This run uses the IHP SG13G2 PDK with a modified .lib file. The gates' delay, capacitance and power values were changed, so the results differ from those of the original IHP SG13G2. The other PDK files (.lef, .gds, wire RC) are unchanged.

$ cat src/rtl/ro_unload_pkg.sv
// Shared types and frame layout for the ring-oscillator result unloader.
package ro_unload_pkg;

  typedef enum logic [1:0] {IDLE, CAPTURE, PRESENT, DRAINED} state_t;

  localparam int         FRAME_BYTES = 6;
  localparam logic [2:0] LAST_IDX    = 3'd5;

  localparam logic [2:0] IDX_HDR   = 3'd0;
  localparam logic [2:0] IDX_CA_HI = 3'd1;
  localparam logic [2:0] IDX_CA_LO = 3'd2;
  localparam logic [2:0] IDX_CB_HI = 3'd3;
  localparam logic [2:0] IDX_CB_LO = 3'd4;
  localparam logic [2:0] IDX_CHK   = 3'd5;

  function automatic logic [7:0] frame_byte(input logic [2:0]  idx,
                                            input logic [7:0]  hdr,
                                            input logic [31:0] snap,
                                            input logic [7:0]  chk);
    logic [7:0] b;
    b = 8'h00;
    case (idx)
      IDX_HDR:   b = hdr;
      IDX_CA_HI: b = snap[31:24];
      IDX_CA_LO: b = snap[23:16];
      IDX_CB_HI: b = snap[15:8];
      IDX_CB_LO: b = snap[7:0];
      IDX_CHK:   b = chk;
      default:   b = 8'h00;
    endcase
    return b;
  endfunction

endpackage

$ cat src/rtl/ro_result_unloader_if.sv
// Worker-result bundle: counter snapshot inputs, read strobe, framed byte output.
interface ro_result_if;
  logic        done;
  logic [15:0] ca;
  logic [15:0] cb;
  logic        rd;
  logic [7:0]  dout;
  logic        valid;
  logic [2:0]  byte_idx;
  logic        overrun;

  modport master (output done, ca, cb, rd, input dout, valid, byte_idx, overrun);
  modport slave  (input done, ca, cb, rd, output dout, valid, byte_idx, overrun);
endinterface

$ cat src/rtl/ro_result_unloader_strobe_sync.sv
// Synchronises an asynchronous strobe pin and emits a one-cycle pulse per rising edge.
module strobe_sync #(
  parameter int STAGES = 2  // must be at least 2
) (
  input  logic clk,
  input  logic rst,
  input  logic src,
  output logic rising
);

  logic [STAGES-1:0] sync;
  logic              prev;

  always_ff @(posedge clk) begin
    if (rst) begin
      sync <= '0;
      prev <= 1'b0;
    end else begin
      sync <= {sync[STAGES-2:0], src};
      prev <= sync[STAGES-1];
    end
  end

  assign rising = sync[STAGES-1] & ~prev;

endmodule

$ cat src/rtl/ro_result_unloader.sv
// Snapshots ca/cb on each done rise and presents a 6-byte framed result,
// advanced one byte per synchronised rising edge of rd.
module ro_result_unloader #(
  parameter int         SYNC_STAGES   = 2,
  parameter logic [3:0] HEADER_NIBBLE = 4'hA
) (
  input logic         internal_clock,
  input logic         reset,
  ro_result_if.slave  bus
);
  import ro_unload_pkg::*;

  state_t      state, state_nxt;
  logic        done_q, done_rise, rd_rise;
  logic [31:0] snap, snap_nxt;
  logic [7:0]  hdr, hdr_nxt, chk, chk_nxt, dout, dout_nxt;
  logic [3:0]  seq, seq_nxt;
  logic [2:0]  idx, idx_nxt;
  logic        valid, valid_nxt, overrun, overrun_nxt;

  strobe_sync #(.STAGES(SYNC_STAGES)) u_rd_sync (
    .clk    (internal_clock),
    .rst    (reset),
    .src    (bus.rd),
    .rising (rd_rise)
  );

  assign done_rise = bus.done & ~done_q;

  always_ff @(posedge internal_clock) begin
    if (reset) begin
      state   <= IDLE;
      done_q  <= 1'b0;
      snap    <= '0;
      hdr     <= '0;
      chk     <= '0;
      dout    <= '0;
      seq     <= '0;
      idx     <= '0;
      valid   <= 1'b0;
      overrun <= 1'b0;
    end else begin
      state   <= state_nxt;
      done_q  <= bus.done;
      snap    <= snap_nxt;
      hdr     <= hdr_nxt;
      chk     <= chk_nxt;
      dout    <= dout_nxt;
      seq     <= seq_nxt;
      idx     <= idx_nxt;
      valid   <= valid_nxt;
      overrun <= overrun_nxt;
    end
  end

  always_comb begin
    state_nxt   = state;
    snap_nxt    = snap;
    hdr_nxt     = hdr;
    chk_nxt     = chk;
    dout_nxt    = dout;
    seq_nxt     = seq;
    idx_nxt     = idx;
    valid_nxt   = valid;
    overrun_nxt = overrun;

    case (state)
      IDLE, DRAINED: begin
        if (done_rise) begin
          snap_nxt    = {bus.ca, bus.cb};
          hdr_nxt     = {HEADER_NIBBLE, seq};
          seq_nxt     = seq + 4'd1;
          overrun_nxt = 1'b0;
          state_nxt   = CAPTURE;
        end
      end
      CAPTURE: begin
        // rd edges landing here are deliberately dropped
        chk_nxt   = hdr ^ snap[31:24] ^ snap[23:16] ^ snap[15:8] ^ snap[7:0];
        idx_nxt   = IDX_HDR;
        dout_nxt  = hdr;
        valid_nxt = 1'b1;
        state_nxt = PRESENT;
        if (done_rise) overrun_nxt = 1'b1;
      end
      PRESENT: begin
        if (done_rise) overrun_nxt = 1'b1;
        if (rd_rise) begin
          if (idx == LAST_IDX) begin
            idx_nxt   = '0;
            dout_nxt  = 8'h00;
            valid_nxt = 1'b0;
            state_nxt = DRAINED;
          end else begin
            idx_nxt  = idx + 3'd1;
            dout_nxt = frame_byte(idx + 3'd1, hdr, snap, chk);
          end
        end
      end
      default: state_nxt = IDLE;
    endcase
  end

  assign bus.dout     = dout;
  assign bus.valid    = valid;
  assign bus.byte_idx = idx;
  assign bus.overrun  = overrun;

endmodule

$ cat src/flat_wrapper.sv
// flat-port wrapper written by rule: the top's interface ports become plain ports
module ro_result_unloader_flat import ro_unload_pkg::*;
#(
  parameter int         SYNC_STAGES   = 2,
  parameter logic [3:0] HEADER_NIBBLE = 4'hA
)
  (internal_clock, reset, bus_done, bus_ca, bus_cb, bus_rd, bus_dout, bus_valid, bus_byte_idx, bus_overrun);
  ro_result_if bus_i ();
  input logic internal_clock;
  input logic reset;
  input wire logic [$bits(bus_i.done)-1:0] bus_done;
  input wire logic [$bits(bus_i.ca)-1:0] bus_ca;
  input wire logic [$bits(bus_i.cb)-1:0] bus_cb;
  input wire logic [$bits(bus_i.rd)-1:0] bus_rd;
  output wire logic [$bits(bus_i.dout)-1:0] bus_dout;
  output wire logic [$bits(bus_i.valid)-1:0] bus_valid;
  output wire logic [$bits(bus_i.byte_idx)-1:0] bus_byte_idx;
  output wire logic [$bits(bus_i.overrun)-1:0] bus_overrun;
  assign bus_i.done = bus_done;
  assign bus_i.ca = bus_ca;
  assign bus_i.cb = bus_cb;
  assign bus_i.rd = bus_rd;
  assign bus_dout = bus_i.dout;
  assign bus_valid = bus_i.valid;
  assign bus_byte_idx = bus_i.byte_idx;
  assign bus_overrun = bus_i.overrun;
  ro_result_unloader #(.SYNC_STAGES(SYNC_STAGES), .HEADER_NIBBLE(HEADER_NIBBLE)) u_core (.internal_clock(internal_clock), .reset(reset), .bus(bus_i));
endmodule
$ cat config.mk
export PLATFORM = ihp-sg13g2
export DESIGN_NAME = ro_result_unloader_flat
export DESIGN_NICKNAME = d
export VERILOG_FILES = /design/src/rtl/ro_unload_pkg.sv /design/src/rtl/ro_result_unloader_if.sv /design/src/rtl/ro_result_unloader_strobe_sync.sv /design/src/rtl/ro_result_unloader.sv /design/src/flat_wrapper.sv
export SDC_FILE = /design/constraint.sdc
export NUM_CORES = 1
export LEC_CHECK = 0
export ABC_CLOCK_PERIOD_IN_PS = 800
export BUFFER_PORTS_ARGS = -buffer_cell sg13g2_buf_4
export CORE_UTILIZATION = 53
export DETAILED_ROUTE_END_ITERATION = 8
export LIB_FILES = /design/modified/sg13g2_stdcell_typ_1p20V_25C.lib
export PLACE_DENSITY_LB_ADDON = 0.25
export REMOVE_ABC_BUFFERS = 1
export SETUP_SLACK_MARGIN = 0.5
export SLEW_MARGIN = 20
export SYNTH_ARGS = -nofsm -noshare
export SYNTH_HDL_FRONTEND = slang
export SYNTH_HIERARCHICAL = 1
export SYNTH_SLANG_ARGS = --single-unit
$ cat constraint.sdc
create_clock -name internal_clock -period 0.8 [get_ports internal_clock]
set_input_delay 0.16 -clock internal_clock [delete_from_list [all_inputs] [get_ports internal_clock]]
set_output_delay 0.16 -clock internal_clock [all_outputs]
set_load 0.05 [all_outputs]
$ cat ihp-sg13g2_excerpts/config.mk
# Some lines of ihp-sg13g2/config.mk
# A value set with ?= is a default, which the design's own settings replace.
export DONT_USE_CELLS += \
sg13g2_lgcp_1 \
sg13g2_sighold \
sg13g2_slgcp_1 \
sg13g2_dfrbp_2
export IO_PLACER_V ?= Metal2
export IO_PLACER_H ?= Metal3
export CORE_MARGIN ?= 17.5
export PLACE_DENSITY ?= 0.65
export MIN_ROUTING_LAYER    ?= Metal2
export MAX_ROUTING_LAYER    ?= Metal5
$ cat ihp-sg13g2_excerpts/tech.lef
# Some lines of ihp-sg13g2/lef/sg13g2_tech.lef
LAYER Metal2
  TYPE ROUTING ;
  DIRECTION VERTICAL ;
  PITCH 0.48 ;
  WIDTH 0.20 ;
END Metal2
LAYER Metal3
  TYPE ROUTING ;
  DIRECTION HORIZONTAL ;
  PITCH 0.42 ;
  WIDTH 0.20 ;
END Metal3
LAYER Metal4
  TYPE ROUTING ;
  DIRECTION VERTICAL ;
  PITCH 0.48 ;
  WIDTH 0.20 ;
END Metal4
LAYER Metal5
  TYPE ROUTING ;
  DIRECTION HORIZONTAL ;
  PITCH 0.42 ;
  WIDTH 0.20 ;
END Metal5
# Some lines of ihp-sg13g2/lef/sg13g2_stdcell.lef
SITE CoreSite
  CLASS CORE ;
  SIZE 0.48 BY 3.78 ;
END CoreSite
$ cat ihp-sg13g2_excerpts/setRC.tcl
# Some lines of ihp-sg13g2/setRC.tcl
# kohm/um and pF/um, for estimates until the routed wires are extracted.
set_layer_rc -layer Metal2 -resistance 2.53519E-03 -capacitance 1.69121E-04
set_layer_rc -layer Metal3 -resistance 1.54329E-03 -capacitance 1.82832E-04
set_layer_rc -layer Metal4 -resistance 6.31424E-04 -capacitance 1.66454E-04
set_layer_rc -layer Metal5 -resistance 6.84051E-04 -capacitance 8.57431E-05
set_wire_rc -signal -resistance 2.07259E-03 -capacitance 1.73072E-04
set_wire_rc -clock -resistance 2.48603E-03 -capacitance 1.44812E-04
$ cat ihp-sg13g2_excerpts/modified/cells.lib
/* Modified .lib (not the original IHP SG13G2 values) */
/* An excerpt, not the whole library; the values are the modified ones that the flow read. It holds,
   for a selection of cell families, the type with the most total area after synthesis of the first
   run. It also covers part of the worst setup path after layout of the first run. Delay tables are
   given for some arcs of that path, cut to the rows and columns near its slews and loads. Of an
   arc's conditions, only those that set its delay on the path are kept. The other tables are
   samples, cut to their first index points. Other cells, attributes and tables are omitted. */
/* /design/modified/sg13g2_stdcell_typ_1p20V_25C.lib (modified) */
library (sg13g2_stdcell_typ_1p20V_25C) {
  delay_model : table_lookup;
  capacitive_load_unit (1,pf);
  leakage_power_unit : "1pW";
  time_unit : "1ns";
  voltage_unit : "1V";
  nom_voltage : 1.2;
  power_lut_template (POWER_7x7ds1) {
    variable_1 : input_transition_time;
    variable_2 : total_output_net_capacitance;
  }
  lu_table_template (TIMING_DELAY_7x7ds1) {
    variable_1 : input_net_transition;
    variable_2 : total_output_net_capacitance;
  }
  power_lut_template (passive_POWER_7x1ds1) {
    variable_1 : input_transition_time;
  }
  cell (sg13g2_a21oi_2) {
    area : 14.5152;
    cell_leakage_power : 258.709;
    pin (Y) {
      direction : "output";
      function : "!((A1*A2)+B1)";
      internal_power () {
        related_pin : "B1";
        rise_power (POWER_7x7ds1) {
          index_1 ("0.0186, 0.0966, 0.174");
          index_2 ("0.001, 0.0468");
          values ( \
            "0.00526436, 0.00647545", \
            "0.00524809, 0.00595161", \
            "0.00580386, 0.00566142" \
          );
        }
      }
    }
    pin (A1) {
      direction : "input";
      capacitance : 0.006685;
    }
    pin (A2) {
      direction : "input";
      capacitance : 0.00699232;
    }
    pin (B1) {
      direction : "input";
      capacitance : 0.00648613;
    }
  }
  cell (sg13g2_a22oi_1) {
    area : 10.8486;
    pin (Y) {
      direction : "output";
      function : "!((A1*A2)+(B1*B2))";
      timing () {
        related_pin : "A2";
        timing_sense : negative_unate;
        timing_type : combinational;
        when : "(A1 * B1)";
        cell_fall (TIMING_DELAY_7x7ds1) {
          index_1 ("0.0966, 0.174");
          index_2 ("0.001, 0.0234");
          values ( \
            "0.0573569, 0.131899", \
            "0.0723497, 0.155741" \
          );
        }
      }
    }
    pin (A1) {
      direction : "input";
      capacitance : 0.00356915;
    }
    pin (A2) {
      direction : "input";
      capacitance : 0.00356004;
    }
    pin (B1) {
      direction : "input";
      capacitance : 0.00349355;
    }
    pin (B2) {
      direction : "input";
      capacitance : 0.0034677;
    }
  }
  cell (sg13g2_and3_1) {
    area : 12.7008;
    cell_leakage_power : 183.328;
    pin (X) {
      direction : "output";
      function : "(A*B*C)";
      timing () {
        related_pin : "A";
        timing_sense : positive_unate;
        timing_type : combinational;
        cell_rise (TIMING_DELAY_7x7ds1) {
          index_1 ("0.0186, 0.0966");
          index_2 ("0.001, 0.0234");
          values ( \
            "0.0916984, 0.168818", \
            "0.124134, 0.201774" \
          );
        }
      }
    }
    pin (A) {
      direction : "input";
      capacitance : 0.00210465;
    }
    pin (B) {
      direction : "input";
      capacitance : 0.00208696;
    }
    pin (C) {
      direction : "input";
      capacitance : 0.00209366;
    }
  }
  cell (sg13g2_buf_16) {
    area : 45.36;
    cell_leakage_power : 1468.51;
    pin (X) {
      direction : "output";
      function : "A";
    }
    pin (A) {
      direction : "input";
      capacitance : 0.0161974;
    }
  }
  cell (sg13g2_buf_8) {
    area : 23.5872;
    pin (X) {
      direction : "output";
      function : "A";
      timing () {
        related_pin : "A";
        timing_sense : positive_unate;
        timing_type : combinational;
        cell_fall (TIMING_DELAY_7x7ds1) {
          index_1 ("0.0186, 0.0966");
          index_2 ("0.001, 0.1872, 0.312");
          values ( \
            "0.0561063, 0.11444, 0.146229", \
            "0.0891762, 0.148586, 0.180429" \
          );
        }
      }
    }
    pin (A) {
      direction : "input";
      capacitance : 0.00813749;
    }
  }
  cell (sg13g2_dfrbpq_1) {
    area : 48.9888;
    cell_leakage_power : 587.093;
    pin (Q) {
      direction : "output";
      function : "IQ";
    }
    pin (CLK) {
      direction : "input";
      capacitance : 0.0026035;
      internal_power () {
        rise_power (passive_POWER_7x1ds1) {
          index_1 ("0.0186, 0.0966");
          values ( \
            "0.0157969, 0.0152445" \
          );
        }
      }
    }
    pin (D) {
      direction : "input";
      capacitance : 0.00133444;
    }
    pin (RESET_B) {
      direction : "input";
      capacitance : 0.00478146;
    }
    ff (IQ,IQN) {
      clear : "RESET_B'";
      clocked_on : "CLK";
      next_state : "D";
    }
  }
  cell (sg13g2_dfrbpq_2) {
    area : 50.8032;
    pin (Q) {
      direction : "output";
      function : "IQ";
      timing () {
        related_pin : "CLK";
        timing_sense : non_unate;
        timing_type : rising_edge;
        cell_fall (TIMING_DELAY_7x7ds1) {
          index_1 ("0.0186, 0.0966");
          index_2 ("0.001, 0.0468");
          values ( \
            "0.18014, 0.247503", \
            "0.220723, 0.288008" \
          );
        }
      }
    }
    pin (CLK) {
      direction : "input";
      capacitance : 0.00261232;
    }
    pin (D) {
      direction : "input";
      capacitance : 0.00133788;
    }
    pin (RESET_B) {
      direction : "input";
      capacitance : 0.00482288;
    }
    ff (IQ,IQN) {
      clear : "RESET_B'";
      clocked_on : "CLK";
      next_state : "D";
    }
  }
  cell (sg13g2_inv_1) {
    area : 5.4432;
    cell_leakage_power : 71.1936;
    pin (Y) {
      direction : "output";
      function : "!(A)";
      timing () {
        related_pin : "A";
        timing_sense : negative_unate;
        timing_type : combinational;
        cell_rise (TIMING_DELAY_7x7ds1) {
          index_1 ("0.0186, 0.0966, 0.174");
          index_2 ("0.001, 0.0234, 0.039");
          values ( \
            "0.0215929, 0.0891417, 0.134544", \
            "0.0418251, 0.133748, 0.180959", \
            "0.0519323, 0.169082, 0.221799" \
          );
        }
      }
    }
    pin (A) {
      direction : "input";
      capacitance : 0.00289612;
    }
  }
  cell (sg13g2_mux2_1) {
    area : 18.144;
    cell_leakage_power : 468.044;
    pin (X) {
      direction : "output";
      function : "(!S*A0)+(S*A1)";
      timing () {
        related_pin : "A0";
        timing_sense : positive_unate;
        timing_type : combinational;
        cell_rise (TIMING_DELAY_7x7ds1) {
          index_1 ("0.0186, 0.0966");
          index_2 ("0.001, 0.0234, 0.039");
          values ( \
            "0.0653205, 0.123709, 0.160411", \
            "0.0946831, 0.153347, 0.190128" \
          );
        }
      }
    }
    pin (A0) {
      direction : "input";
      capacitance : 0.00328105;
    }
    pin (A1) {
      direction : "input";
      capacitance : 0.00340384;
    }
    pin (S) {
      direction : "input";
      capacitance : 0.00595937;
    }
  }
  cell (sg13g2_nand2_1) {
    area : 7.2576;
    cell_leakage_power : 116.994;
    pin (Y) {
      direction : "output";
      function : "!(A*B)";
      timing () {
        related_pin : "A";
        timing_sense : negative_unate;
        timing_type : combinational;
        cell_rise (TIMING_DELAY_7x7ds1) {
          index_1 ("0.0186, 0.0966");
          index_2 ("0.001, 0.0234, 0.039");
          values ( \
            "0.0152211, 0.0581964, 0.0871643", \
            "0.0292828, 0.0867737, 0.116775" \
          );
        }
      }
      internal_power () {
        related_pin : "B";
        rise_power (POWER_7x7ds1) {
          index_1 ("0.0186, 0.0966, 0.174");
          index_2 ("0.001, 0.0234, 0.039");
          values ( \
            "0.00209078, 0.00224892, 0.00222247", \
            "0.00192727, 0.00210301, 0.00210858", \
            "0.00205197, 0.00203692, 0.00207669" \
          );
        }
      }
    }
    pin (A) {
      direction : "input";
      capacitance : 0.00253962;
    }
    pin (B) {
      direction : "input";
      capacitance : 0.00262075;
    }
  }
  cell (sg13g2_nor2_1) {
    area : 7.2576;
    cell_leakage_power : 101.167;
    pin (Y) {
      direction : "output";
      function : "!(A+B)";
      timing () {
        related_pin : "A";
        timing_sense : negative_unate;
        timing_type : combinational;
        cell_rise (TIMING_DELAY_7x7ds1) {
          index_1 ("0.0186, 0.0966, 0.174");
          index_2 ("0.001, 0.0234");
          values ( \
            "0.0360752, 0.148709", \
            "0.0564251, 0.175474", \
            "0.0674825, 0.198829" \
          );
        }
      }
    }
    pin (A) {
      direction : "input";
      capacitance : 0.00331434;
    }
    pin (B) {
      direction : "input";
      capacitance : 0.00318178;
    }
  }
  cell (sg13g2_o21ai_1) {
    area : 9.072;
    cell_leakage_power : 221.62;
    pin (Y) {
      direction : "output";
      function : "!((A1+A2)*B1)";
      timing () {
        related_pin : "A2";
        timing_sense : negative_unate;
        timing_type : combinational;
        cell_rise (TIMING_DELAY_7x7ds1) {
          index_1 ("0.0186, 0.0966, 0.174");
          index_2 ("0.001, 0.0234");
          values ( \
            "0.0485416, 0.179582", \
            "0.0729548, 0.209153", \
            "0.0900899, 0.23804" \
          );
        }
      }
    }
    pin (A1) {
      direction : "input";
      capacitance : 0.00367499;
    }
    pin (A2) {
      direction : "input";
      capacitance : 0.00364125;
    }
    pin (B1) {
      direction : "input";
      capacitance : 0.0034985;
    }
  }
  cell (sg13g2_tiehi) {
    area : 7.2576;
    cell_leakage_power : 70.26;
    pin (L_HI) {
      direction : "output";
      function : "1";
    }
  }
  cell (sg13g2_xnor2_1) {
    area : 14.5152;
    cell_leakage_power : 278.517;
    pin (Y) {
      direction : "output";
      function : "!(A^B)";
      timing () {
        related_pin : "A";
        timing_sense : non_unate;
        timing_type : combinational;
        cell_rise (TIMING_DELAY_7x7ds1) {
          index_1 ("0.0186, 0.0966, 0.174");
          index_2 ("0.001, 0.0234");
          values ( \
            "0.0320937, 0.109985", \
            "0.0483433, 0.128964", \
            "0.0584378, 0.145357" \
          );
        }
      }
    }
    pin (A) {
      direction : "input";
      capacitance : 0.00640884;
    }
    pin (B) {
      direction : "input";
      capacitance : 0.00580067;
    }
  }
}
# results with the modified .lib
## After elaboration in Yosys (flattened, before gate mapping)

Index checks and enable logic that the tools add are counted.

- Register bits after elaboration: 68
- ROM bits: 0
- Memories kept: 0
- Bits in latches: 0
- Bits in writable memories: 0

- $mul: 0
- Magnitude comparators: 0
- Multiplexer cells: 17
- Bitwise operators: 8
- Shift operators: 0
- Add/sub/neg operators: 2
- Div/mod/pow operators: 0
- Reductions and logical operators: 10
- Equal/unequal tests: 13

Operators with widths:

| cell | number |
|---|---|
| $pmux W8 S6 | 1 |
| $xor A8 B8 Y8 | 4 |
| $mux W8 | 2 |
| $pmux W8 S2 | 1 |
| $eq A3 B3 Y1 const B | 3 |
| $ne A2 B1 Y1 const B | 4 |
| $eq A3 B2 Y1 const B | 2 |
| $mux W2 | 3 |
| $mux W3 | 2 |
| $pmux W2 S3 | 1 |
| $pmux W3 S2 | 1 |
| $reduce_and A2 Y1 | 3 |
| $reduce_and A3 Y1 | 2 |
| $add A4 B1 Y4 const B | 1 |
| $eq A2 B2 Y1 const B | 2 |
| $mux W1 | 4 |
| $pmux W1 S2 | 2 |
| $reduce_or A2 Y1 | 2 |
| $add A3 B1 Y3 const B | 1 |
| $eq A3 B1 Y1 const B | 1 |
| $logic_not A3 Y1 | 1 |
| $and A1 B1 Y1 | 2 |
| $eq A2 B1 Y1 const B | 1 |
| $logic_not A2 Y1 | 1 |
| 2 further kinds | 3 |

## Logic depth before layout (Yosys ltp)

Gate-level depths: netlist of the first run.

- Depth in word-level cells: 6
- Gate-level depth with buffers: 7
- Mapped depth without buffers: 5

## Modules after synthesis

Netlist of the first run, hierarchy kept.

Modules (own cells, without submodules):

| module | area each (sq um) | cells an instance | instances |
|---|---|---|---|
| ro_result_unloader | 6850.8 | 395 | 1 |
| strobe_sync | 197.8 | 8 | 1 |

## Worst setup path after synthesis of the first run

No wires, ideal clock.

- Path type: register to register
- From: register u_core.idx[1], in the netlist u_core/bus.byte_idx[1]
- To: register u_core.dout[5], in the netlist u_core/bus.dout[5]
- Arrival: 0.857 ns
- Library setup time: 0.126 ns
- Buffers on the path: 2
- Path slack: -0.183 ns
- Stages on the path, launching flop included: 7
- Cells stage by stage: dfrbpq_1 -> buf_2 -> buf_8 -> mux2_1 -> a22oi_1 -> o21ai_1 -> a21o_1

- Word-level cells in the longest chain between the ends: 6
- Elaborated cells on any way between the ends: 12

Ends and longest elaborated chain:

| what | RTL line | text |
|---|---|---|
| from (decl) | ro_result_unloader.sv:18 | `logic [2:0] idx, idx_nxt;` |
| from (signal assigned) | ro_result_unloader.sv:50 | `idx <= idx_nxt;` |
| $add A3 B1 Y3 | ro_result_unloader.sv:96 | `dout_nxt = frame_byte(idx + 3'd1, hdr, snap, chk);` |
| $eq A3 B3 Y1 (tied with other cells) | ro_unload_pkg.sv:22 | `case (idx)` |
| $pmux W8 S6 | ro_unload_pkg.sv:22 |  |
| $mux W8 (*) | ro_result_unloader.sv:89 | `if (idx == LAST_IDX) begin` |
| $mux W8 (*) | ro_result_unloader.sv:88 | `if (rd_rise) begin` |
| $pmux W8 S2 (*) | ro_result_unloader.sv:67 | `case (state)` |
| to (signal assigned) | ro_result_unloader.sv:48 | `dout <= dout_nxt;` |
| to (decl) | ro_result_unloader.sv:16 | `logic [7:0] hdr, hdr_nxt, chk, chk_nxt, dout, dout_nxt;` |

Every way passes the cells marked *; elsewhere a longest branch is shown, timed or not. The select of a mux whose other input is x is not followed.
A chain may end at the register's enable or synchronous reset.

## Worst setup path in the final report of the first run

- From: register u_core.state[0]
- To: register u_core.idx[0], in the netlist u_core/bus.byte_idx[0]

- Word-level cells in the longest chain between the ends: 3
- Elaborated cells on any way between the ends: 6

Ends and longest elaborated chain:

| what | RTL line | text |
|---|---|---|
| from (decl) | ro_result_unloader.sv:13 | `state_t state, state_nxt;` |
| from (signal assigned) | ro_result_unloader.sv:43 | `state <= state_nxt;` |
| $eq A2 B2 Y1 or $eq A2 B1 Y1 (tied branches) | ro_result_unloader.sv:67 |  |
| $ne A2 B1 Y1 (no source line) or $reduce_bool A2 Y1 (tied branches) | n/a |  |
| $reduce_and A2 Y1 (no source line) | n/a |  |

Several ways; a longest one is shown, not always the timed one.

## Use of the excerpt's cells after synthesis of the first run

Cells by type:

| cell | number | area (sq um) |
|---|---|---|
| dfrbpq_1 | 68 | 3331.2 |
| a21oi_2 | 29 | 420.9 |
| nand2_1 | 53 | 384.7 |
| xnor2_1 | 18 | 261.3 |
| mux2_1 | 12 | 217.7 |
| nor2_1 | 22 | 159.7 |
| buf_16 | 3 | 136.1 |
| buf_8 | 5 | 117.9 |
| a22oi_1 | 10 | 108.5 |
| o21ai_1 | 11 | 99.8 |
| and3_1 | 4 | 50.8 |
| inv_1 | 4 | 21.8 |
| tiehi | 2 | 14.5 |
| types not in the excerpt (18) | 162 | 1723.7 |
| all cells | 403 | 7048.6 |

## Cell delays on the worst setup path of the routed design of the first run

Loads are pin plus wire capacitance. Wire resistance can move a delay away from a plain table lookup.

- Path type: register to register
- Launch clock arrival: 0.2861 ns

Arc by arc:

| cell | pins | transitions | wire delay to the input (ns) | input slew (ns) | output load (pF) | cell delay (ns) | output arrival (ns) |
|---|---|---|---|---|---|---|---|
| dfrbpq_2 | CLK -> Q | rise -> fall | 0.0000 | 0.0289 | 0.0236 | 0.2185 | 0.5046 |
| buf_2 | A -> X | fall -> fall | 0.0004 | 0.0526 | 0.0112 | 0.0806 | 0.5856 |
| buf_8 | A -> X | fall -> fall | 0.0002 | 0.0270 | 0.0246 | 0.0670 | 0.6528 |
| buf_2 | A -> X | fall -> fall | 0.0003 | 0.0218 | 0.0112 | 0.0678 | 0.7208 |
| buf_8 | A -> X | fall -> fall | 0.0002 | 0.0263 | 0.0110 | 0.0625 | 0.7835 |
| buf_2 | A -> X | fall -> fall | 0.0000 | 0.0178 | 0.0098 | 0.0645 | 0.8480 |
| o21ai_1 | A2 -> Y | fall -> rise | 0.0001 | 0.0245 | 0.0125 | 0.1179 | 0.9661 |
| a22oi_1 | A2 -> Y | rise -> fall | 0.0003 | 0.1272 | 0.0126 | 0.1036 | 1.0700 |
| nor2_1 | A -> Y | fall -> rise | 0.0003 | 0.0753 | 0.0083 | 0.0891 | 1.1594 |

- Arrival: 1.1595 ns
- Data required time: 0.9466 ns
- Path slack: -0.2130 ns

# results with the modified .lib
==> results of run 1 <==
==> final timing paths <==
| check | from | to | cells after the start |
|---|---|---|---|
| max | u_core/state[0] | u_core/bus.byte_idx[0] | 8 |
| min | bus_ca[9] | u_core/snap[25] | 3 |
| max reg2reg | u_core/state[0] | u_core/bus.byte_idx[0] | 8 |
| min reg2reg | u_core/u_rd_sync/sync[0] | u_core/u_rd_sync/sync[1] | 1 |
==> registers in the layout, indices dropped and copies added (netlist names) <==
| signal | cells |
|---|---|
| u_core/snap | 32 |
| u_core/bus.dout | 8 |
| u_core/chk | 8 |
| u_core/hdr | 5 |
| u_core/seq | 4 |
| u_core/bus.byte_idx | 3 |
| u_core/state | 2 |
| u_core/u_rd_sync/sync | 2 |
| u_core/bus.overrun | 1 |
| u_core/bus.valid | 1 |
| u_core/done_q | 1 |
| u_core/u_rd_sync/prev | 1 |
==> power by group through the flow <==
stage                     clock network, mW  logic [mW]  registers, mW
after floorplan                           0       0.471           7.08
after global placement                    0       0.956           7.07
after detailed placement                  0       0.987           7.07
after CTS                              2.74        1.27           7.03
after global routing                   2.93        1.50           7.05
final                                  2.74        1.42           7.04
==> area by class of cell <==
type	instances	area, sq um	area share (%)
tie	68	494	4.57
multi-input combinational	299	3410	31.6
timing repair buffer	187	3050	28.2
inverter	5	30.8	0.286
sequential	68	3360	31.1
clock buffer	17	392	3.63
clock inverter	12	65.3	0.605
==> metal layers <==
layer   up-vias  track usage, %  wire length (microns)
Metal1     1852               -                      -
Metal5        -               0                     28
Metal2     1859            26.7                   9660
Metal3      266            12.9                   6760
Metal4        4           0.675                   1900
==> stage by stage <==
| stage | total power [mW] | util [%] | cell area [sq um] | instances |
|---|---|---|---|---|
| 2_1_floorplan | 7.55 | - | 7080 | 440 |
| 3_3_place_gp | 8.02 | 67.5 | 8780 | 580 |
| 3_5_place_dp | 8.06 | 67.6 | 8790 | 581 |
| 4_1_cts | 11.0 | 79.6 | 10400 | 643 |
| 5_1_grt | 11.5 | 83.0 | 10800 | 656 |
| 6_report | 11.2 | 83.0 | 10800 | 656 |
==> kinds of logic (layout without fill, tap and decap cells) <==
group | Yosys count | count (layout) | synth area share [%]
simple gates | 179 | 179 | 23.0
compound gates | 78 | 78 | 13.1
flops | 68 | 68 | 47.3
buf+inv | 34 | 221 | 6.77
xor+xnor | 29 | 29 | 5.97
mux | 13 | 13 | 3.63
other cells | 2 | 68 | 0.206
==> timing repair <==
item	CTS	global route
hold endpoints to repair	28	35
setup endpoints to repair	80	79
pin swaps	63	22
resized for setup	115	46
setup buffers	33	13
==> cell usage in the layout (no fill, tap or decap), types with 18 or more instances in the layout <==
master    count
buf_8        65
dfrbpq_1     53
xnor2_1      18
buf_4        43
tiehi        68
nand2_2      37
a21oi_2      36
buf_2        28
nand2_1      45
buf_1        54
==> worst register-to-register path, delay by kind of cell, from the launching register on <==
kind	cells	stage delay, ps
AND/OR/NAND/NOR	1	90
buffers and inverters	5	340
flip-flops	1	220
AO/OA/AOI/OAI	2	220
==> run metrics, run 1 <==
vias in the first global route 3649; DRC violations left 0; critical setup path kind reg -> reg; clock sinks 68; CP max stage cell dfrbpq_2; Commonest cells post-synth dfrbpq_1 (68), nand2_1 (53), a21oi_2 (29), nand2_2 (29), nor2_1 (22); startpoint types flip-flop; cell mode on critical path buf_2; failing checks max-fanout violations, negative setup slack; clock buffer depth 2; Int Pwr 9.45 mW; H-Tree Depth 4; worst hold path class in -> reg; IO Count 49; max-fanout violation count 1; Cell variety after synth 31; Slew @ Worst Pin 180 ps; Reg clk slew, reported paths 30 ps; cell count after synthesis 403; period utilization 127%; pin count of the biggest net entering global routing 17; via/cell ratio 6.07; final hold violations 0; Die ar. 22600 sq um; CTS Buf Count 17; Root Buffer buf_4; initial antenna violation count 0; combinational power share 12.7%; Tap Count 0; RSZ-0062 raised after global routing true; Setup-failing EPs final 65; fmax 987 MHz; mapped cell area 7050 sq um; final hold slack 5.23 ps; Iter 0 DRT Violations 409; R2R Setup Slk -210 ps; Net Sw Power 1.75 mW; top-count cell post-synth dfrbpq_1; Initial Util 54.2%; cell row count 30; CP endpoint kind flip-flop; sw frac 15.6%; leak pwr 313 nW; post-place setup slack -108 ps; Final Wtd Congestion 0.477; Yosys top cell by area dfrbpq_1; top cells by area, synth dfrbpq_1 (47%), a21oi_2 (6.0%), nand2_1 (5.5%), nand2_2 (4.5%), xnor2_1 (3.7%); Reg power frac 62.8%; CP arrival 1160 ps; warning count from the yosys run 5; via count 3981; Area growth, synth to finish 53.1%; FF+latch count, synth 68; Initial DRT Pass Iterations 4; crit-path max cell delay 220 ps; Top FF cell, synth dfrbpq_1; setup ws final -213 ps; Clock Power Share 24.5%; ant diodes 0; fillers 410; Tmin final 1010 ps; die span in y 150 microns; Req. time, crit path 950 ps; remaining global-route overflow 0; Bufs and invs on worst path 5; pwr/cell area 1040 nW/um^2; Setup TNS Final -5650 ps; first-pass GRT wire length 24.1 mm; ANT nets after route 0; status finished with violations; Max-cap violations 0; worst vdd ir 24.9 mV; Die Wd 150 microns; ratio of cells with drive above 1 in the final layout 41.0%; worst-path cell chain buf_2 > buf_8 > buf_2 > buf_8 > buf_2 > o21ai_1 > a22oi_1 > nor2_1; Max Clock Skew 5.95 ps; HPWL Detailed 10.1 mm; WL/cell 28.0 microns; Slew Limit Fails 0; GRT Resource Usage Total 9.65%; CTS tree built; Synth top area share 47.3%; Core ar. 13000 sq um; Buffers on Ports 48; syn_area_per_cell 17.5 sq um; clock latency on the worst-skew pair 290 ps; CP max FO 5; final wirelength 18.4 mm; Slew HR 92.8%; family with the most delay on the worst path buffers and inverters; Final #Nets 682; Seq/Total Area, Yosys 47.3%
Note: power is estimated with default switching activity, not from simulation.
==> run 2: changes to the inputs <==
Settings changed: CELL_PAD_IN_SITES_DETAIL_PLACEMENT from default to 1, CELL_PAD_IN_SITES_GLOBAL_PLACEMENT from default to 1, CORE_UTILIZATION 53 to 43, SETUP_SLACK_MARGIN 0.5 to default.
# results with the modified .lib
==> run 2 against run 1 <==
The flow still finishes with violations (max-fanout violations, negative setup slack). Fmax rose by 3.8%. Non-clock buffer count rose by 2. Sequential share of layout area fell by 0.31 points. Cell area rose by 0.99%. Utilization fell by 15 points. Cell count rose by 0.30%. Worst hold slack improved by 2.6 ps. Power rose by 1.4%. Via count fell by 4.9%. Largest cell class unchanged.
==> run metrics, run 2 (synthesized netlist as in run 1, its figures left out) <==
Die Wd 163 microns (+8.5%); ANT nets after route 0 (unchanged); Final #Nets 684 (+0.29%); Req. time, crit path 950 ps (about the same); Root Buffer buf_4; Area growth, synth to finish 54.6%; pin count of the biggest net entering global routing 17 (unchanged); startpoint types flip-flop; vias in the first global route 3765 (+3.2%); dpl cell area 8670 sq um (-1.4%); H-Tree Depth 4 (unchanged); final hold slack 7.80 ps (+2.58 ps); Slew Limit Fails 0 (unchanged); GRT Resource Usage Total 8.88% (-0.77 points); IO Count 49 (unchanged); R2R Setup Slk -180 ps (+40 ps); Largest register FFs 32 (unchanged); die span in y 163 microns (+8.5%); final instance area 10900 sq um (+0.99%); HPWL Detailed 11.7 mm (+15%); Final Wtd Congestion 0.485 (+1.6%); first-pass GRT wire length 26.2 mm (+9.0%); Int Pwr 9.52 mW (+0.70%); Clock Power Share 24.6% (about the same); remaining global-route overflow 0 (unchanged); Die ar. 26600 sq um (+18%); Top reg by flops u_core/snap; sw frac 16.1% (+0.54 points); WL Metal2 12.1 mm (+25%); CP max FO 5 (unchanged); Metal3 wire len 7.35 mm (+8.6%); period utilization 122% (-4.7 points); Reg clk slew, reported paths 30 ps (about the same); Initial Util 44.3% (-9.9 points); clock sinks 68 (unchanged); pwr/cell area 1040 nW/um^2 (+0.36%); Initial DRT Pass Iterations 4 (unchanged); Slew @ Worst Pin 235 ps (+55.3 ps); via count 3786 (-4.9%); ratio of cells with drive above 1 in the final layout 38.6% (-2.4 points); leak pwr 419 nW (+34%); most common cell after layout, fill and taps aside tiehi; Max Clock Skew 3.61 ps (-2.34 ps); CP arrival 1120 ps (-40 ps); initial antenna violation count 0 (unchanged); failing checks max-fanout violations, negative setup slack; Slew HR 90.6% (-2.2 points); worst hold path class in -> reg; post-place setup slack -165 ps (-56.9 ps); clock latency on the worst-skew pair 290 ps (about the same); setup ws final -176 ps (+37.2 ps); fillers 941 (+130%); CTS Buf Count 17 (unchanged); Buffers on Ports 48 (unchanged); combinational power share 13.3% (+0.6 points); DRC violations left 0 (unchanged); Setup-failing EPs final 62 (-4.6%); Iter 0 DRT Violations 260 (-36%); RSZ-0062 raised after global routing true; critical setup path kind reg -> reg; status finished with violations; WL/cell 31.1 microns (+11%); CTS tree built; fmax 1020 MHz (+3.8%); Pwr Total 11.4 mW (+1.4%); CP endpoint kind flip-flop; Reg power frac 62.1% (-0.7 points); max-fanout violation count 1 (unchanged); clock buffer depth 2 (unchanged); final wirelength 20.4 mm (+11%); Core ar. 15900 sq um (+22%); Max-cap violations 0 (unchanged); Net Sw Power 1.83 mW (+4.9%); worst vdd ir 34.6 mV (+39%); via/cell ratio 5.75 (-5.2%); Tap Count 0 (unchanged); Metal4 routed WL 1.01 mm (-47%); Largest regs u_core/snap x32, u_core/bus.dout x8, u_core/chk x8; cell row count 33 (+10%); most frequent cells in the layout tiehi (68), buf_8 (53), dfrbpq_1 (53), nand2_1 (43), buf_1 (41); Tmin final 976 ps (-37.2 ps); final hold violations 0 (unchanged); ant diodes 0 (unchanged)
[run 2: cell types whose count changed in the layout (fill, tap and decap cells not counted), sizes merged]
| cell | change |
|---|---|
| buf | -28 |
| dlygate4sd3 | +30 |
[run 2: cell type report]
type                       instances  area [sq um]  area share (%)
multi-input combinational        299          3400            31.2
sequential                        68          3360            30.8
timing repair buffer             189          3150            28.9
tie                               68           494            4.53
clock buffer                      17           392            3.60
clock inverter                    12          65.3           0.599
inverter                           5          34.5           0.316
[run 2: per-layer routing]
layer / share of wire (%) / up-vias / GRT usage (%)
Metal5: 0 / - / 0
Metal4: 4.9 / 0 / 0.0689
Metal3: 36 / 127 / 11.9
Metal2: 59 / 1808 / 25.1
Metal1: - / 1851 / -
[run 2: per-stage QoR]
step / TNS, ps / std cells / utilization (%)
final: -4010 / 658 / 68.4
after global routing: -8120 / 658 / 68.4
after CTS: -2980 / 629 / 63.6
after detailed placement: -6020 / 575 / 54.4
after global placement: -3670 / 575 / 54.4
after floorplan: -21830 / 440 / -
[run 2: path summary, 6_finish.rpt]
kind	to	startpoint	depth (start not counted)
worst max-delay path	u_core/bus.dout[3]	u_core/bus.byte_idx[1]	8
worst min-delay path	u_core/snap[25]	bus_ca[9]	3
worst max register to register	u_core/bus.dout[3]	u_core/bus.byte_idx[1]	8
worst min register to register	u_core/u_rd_sync/sync[1]	u_core/u_rd_sync/sync[0]	1
[run 2: power by group through the flow]
stage / registers, mW / clock network, mW / logic, mW
after floorplan: 7.08 / 0 / 0.471
after global placement: 7.07 / 0 / 0.950
after detailed placement: 7.08 / 0 / 0.981
after CTS: 7.03 / 2.75 / 1.25
after global routing: 7.06 / 2.99 / 1.60
final: 7.05 / 2.80 / 1.51
[run 2: repair_timing]
action | 4_1_cts | 5_1_grt
hold buffers | 9 | 21
gates cloned | 0 | 0
pin swaps | 52 | 26
setup buffers | 20 | 11
endpoints found under the setup margin | 74 | 72
resized for setup | 88 | 62
endpoints found under the hold margin | 9 | 21
[run 2: critical path: stages, from the launching register on]
cell and delay [ps]:
dfrbpq_2 220, buf_8 80, buf_4 80, buf_8 70
nand3_1 60, o21ai_1 100, buf_2 110, a22oi_1 50
o21ai_1 50
==> run 3: changes to the inputs <==
Settings changed: ABC_CLOCK_PERIOD_IN_PS 800 to default, CELL_PAD_IN_SITES_DETAIL_PLACEMENT 1 to default, CELL_PAD_IN_SITES_GLOBAL_PLACEMENT 1 to default, CORE_UTILIZATION 43 to 53.
# results with the modified .lib
==> run 3 against run 2 <==
Count of clock-buffer cells in the layout did not move. Utilization rose by 15 points. Largest cell class unchanged. Register-to-register slack barely moved. Highest routed layer is now Metal5. Power fell by 1.1%. Global-route usage rose by 0.24 points. Cell count rose by 0.91%. Sequential power barely moved. Critical path depth fell by 2. Worst hold slack got worse by 1.7 ps. Sequential share of layout area fell by 0.076 points. The flow still finishes with violations (max-fanout violations, negative setup slack).
==> run metrics, run 3 (synthesized netlist as in run 1, its figures left out) <==
status finished with violations; failing checks max-fanout violations, negative setup slack; Final Wtd Congestion 0.477 (-1.6%); Setup-failing EPs final 59 (-4.8%); vias in the first global route 3652 (-3.0%); ant diodes 0 (unchanged); H-Tree Depth 4 (unchanged); Worst R2R Path Depth 6 (-2); register area 3350 sq um (-0.16%); Max-cap violations 0 (unchanged); HPWL Detailed 10.1 mm (-13%); R2R Setup Slk -170 ps (about the same); via count 3911 (+3.3%); CP endpoint kind flip-flop; Worst Setup EP u_core/bus.byte_idx[2]; Final #Nets 690 (+0.88%); DRC violations left 0 (unchanged); Buffers on Ports 48 (unchanged); Slew Limit Fails 0 (unchanged); leak pwr 309 nW (-26%); via/cell ratio 5.89 (+2.4%); final hold violations 0 (unchanged); pin count of the biggest net entering global routing 17 (unchanged); clock buffer depth 2 (unchanged); GRT Resource Usage Total 9.12% (+0.24 points); Die ar. 22600 sq um (-15%); most frequent cells in the layout tiehi (68), buf_8 (64), dfrbpq_1 (56), buf_1 (47), nand2_1 (44); CP arrival 1110 ps (about the same); remaining global-route overflow 0 (unchanged); startpoint types flip-flop; multi-input combinational cell area 3370 sq um (-0.85%); Tap Count 0 (unchanged); initial antenna violation count 0 (unchanged); Max Clock Skew 5.79 ps (+2.18 ps); CP max FO 5 (unchanged); Die Wd 150 microns (-7.8%); final wirelength 17.5 mm (-15%); IO Count 49 (unchanged); placed insts 581 (+1.0%); CTS Buf Count 17 (unchanged); Initial Util 54.2% (+9.9 points); Req. time, crit path 940 ps (about the same); Core ar. 13000 sq um (-18%); Area growth, synth to finish 54.7% (about the same); Slew HR 92.5% (+1.9 points); RSZ-0062 raised after global routing true; fillers 390 (-59%); Reg clk slew, reported paths 30 ps (about the same); max-fanout violation count 1 (unchanged); final hold slack 6.09 ps (-1.72 ps); CP startpoint u_core/u_rd_sync/sync[1]; final core occ 83.8% (+15 points); Non-Filler Instances 664 (+0.91%); ratio of cells with drive above 1 in the final layout 36.3% (-2.3 points); Root Buffer buf_4; Iter 0 DRT Violations 368 (+42%); pwr/cell area 1030 nW/um^2 (-1.2%); Largest register FFs 32 (unchanged); setup ws final -166 ps (+9.29 ps); worst vdd ir 12.1 mV (-65%); Largest regs u_core/snap x32, u_core/bus.dout x8, u_core/chk x8; WL/cell 26.3 microns (-15%); CTS tree built; clock latency on the worst-skew pair 290 ps (about the same); clock sinks 68 (unchanged); Top reg by flops u_core/snap; first-pass GRT wire length 23.0 mm (-12%); worst r2r src u_core/u_rd_sync/sync[1]; period utilization 121% (-1.2 points); cell row count 30 (-9.1%); ANT nets after route 0 (unchanged); Tmin final 966 ps (-9.29 ps); worst hold path class in -> reg; fmax 1030 MHz (+0.96%); Slew @ Worst Pin 187 ps (-48.5 ps); Initial DRT Pass Iterations 5 (+1); critical setup path kind reg -> reg; most common cell after layout, fill and taps aside tiehi; worst r2r dst u_core/bus.byte_idx[2]; die span in y 150 microns (-7.8%)
[run 3: cell types whose count changed in the layout (fill, tap and decap cells not counted), moves of 3 or more]
| cell | delta |
|---|---|
| buf_8 | +11 |
| buf_2 | -10 |
| buf_1 | +6 |
| buf_16 | -5 |
| a21oi_1 | +4 |
| a21oi_2 | -4 |
| dfrbpq_1 | +3 |
| dfrbpq_2 | -3 |
| dlygate4sd3_1 | +3 |
[run 3: per-layer routing]
metal | up-vias | part of all wire, % | track usage, % | routed length, microns
Metal1 | 1865 | - | - | -
Metal2 | 1782 | 52 | 25.2 | 9100
Metal3 | 253 | 36 | 12.6 | 6360
Metal4 | 11 | 11 | 0.143 | 1930
Metal5 | - | 0.30 | 0 | 53
[run 3: through the flow]
| step | setup slack (ps) | power [mW] | cell area [sq um] | TNS (ps) |
|---|---|---|---|---|
| global placement | -59.3 | 8.02 | 8780 | -1630 |
| global route | -219 | 11.5 | 10900 | -5960 |
| floorplan | -509 | 7.55 | 7080 | -21830 |
| detailed placement | -108 | 8.06 | 8790 | -3250 |
| finish | -166 | 11.2 | 10900 | -3950 |
| CTS | -115 | 11.0 | 10400 | -1340 |
[run 3: how the worst min path moves through the flow]
stage | cells past startpoint | slack, ps | start | endpoint
2_1_floorplan | 1 | 210 | reset | u_core/snap[0]
3_3_place_gp | 1 | 270 | u_core/u_rd_sync/sync[0] | u_core/u_rd_sync/sync[1]
3_5_place_dp | 1 | 270 | u_core/u_rd_sync/sync[0] | u_core/u_rd_sync/sync[1]
4_1_cts | 3 | 1 | bus_cb[5] | u_core/snap[5]
5_1_grt | 3 | -10 | bus_ca[15] | u_core/snap[31]
6_report | 3 | 6 | bus_ca[15] | u_core/snap[31]
[run 3: worst max-delay path: stages, from the launching register on]
cell and delay, ps:
dfrbpq_1 190, nor2b_2 100, nand3b_1 130, buf_2 110, nor2_2 70, nand3_1 100
a21oi_1 110
[run 3: cell type report]
cell class | instances | area share [%]
Multi-Input combinational cell | 299 | 30.9
Sequential cell | 68 | 30.7
Timing Repair Buffer | 195 | 29.3
Tie cell | 68 | 4.52
Clock buffer | 17 | 3.59
Clock inverter | 12 | 0.599
Inverter | 5 | 0.266
[run 3: repair_timing]
action,4_1_cts,5_1_grt
pin swaps,41,25
setup endpoints to repair,63,73
cloned,0,0
hold buffers,28,5
endpoints found under the hold margin,28,5
setup buffers,14,12
gates resized for setup,74,55
[run 3: where the power goes]
group / switching, mW / internal (mW)
sequential: 0.113 / 6.93
clock: 1.03 / 1.72
combinational: 0.600 / 0.836
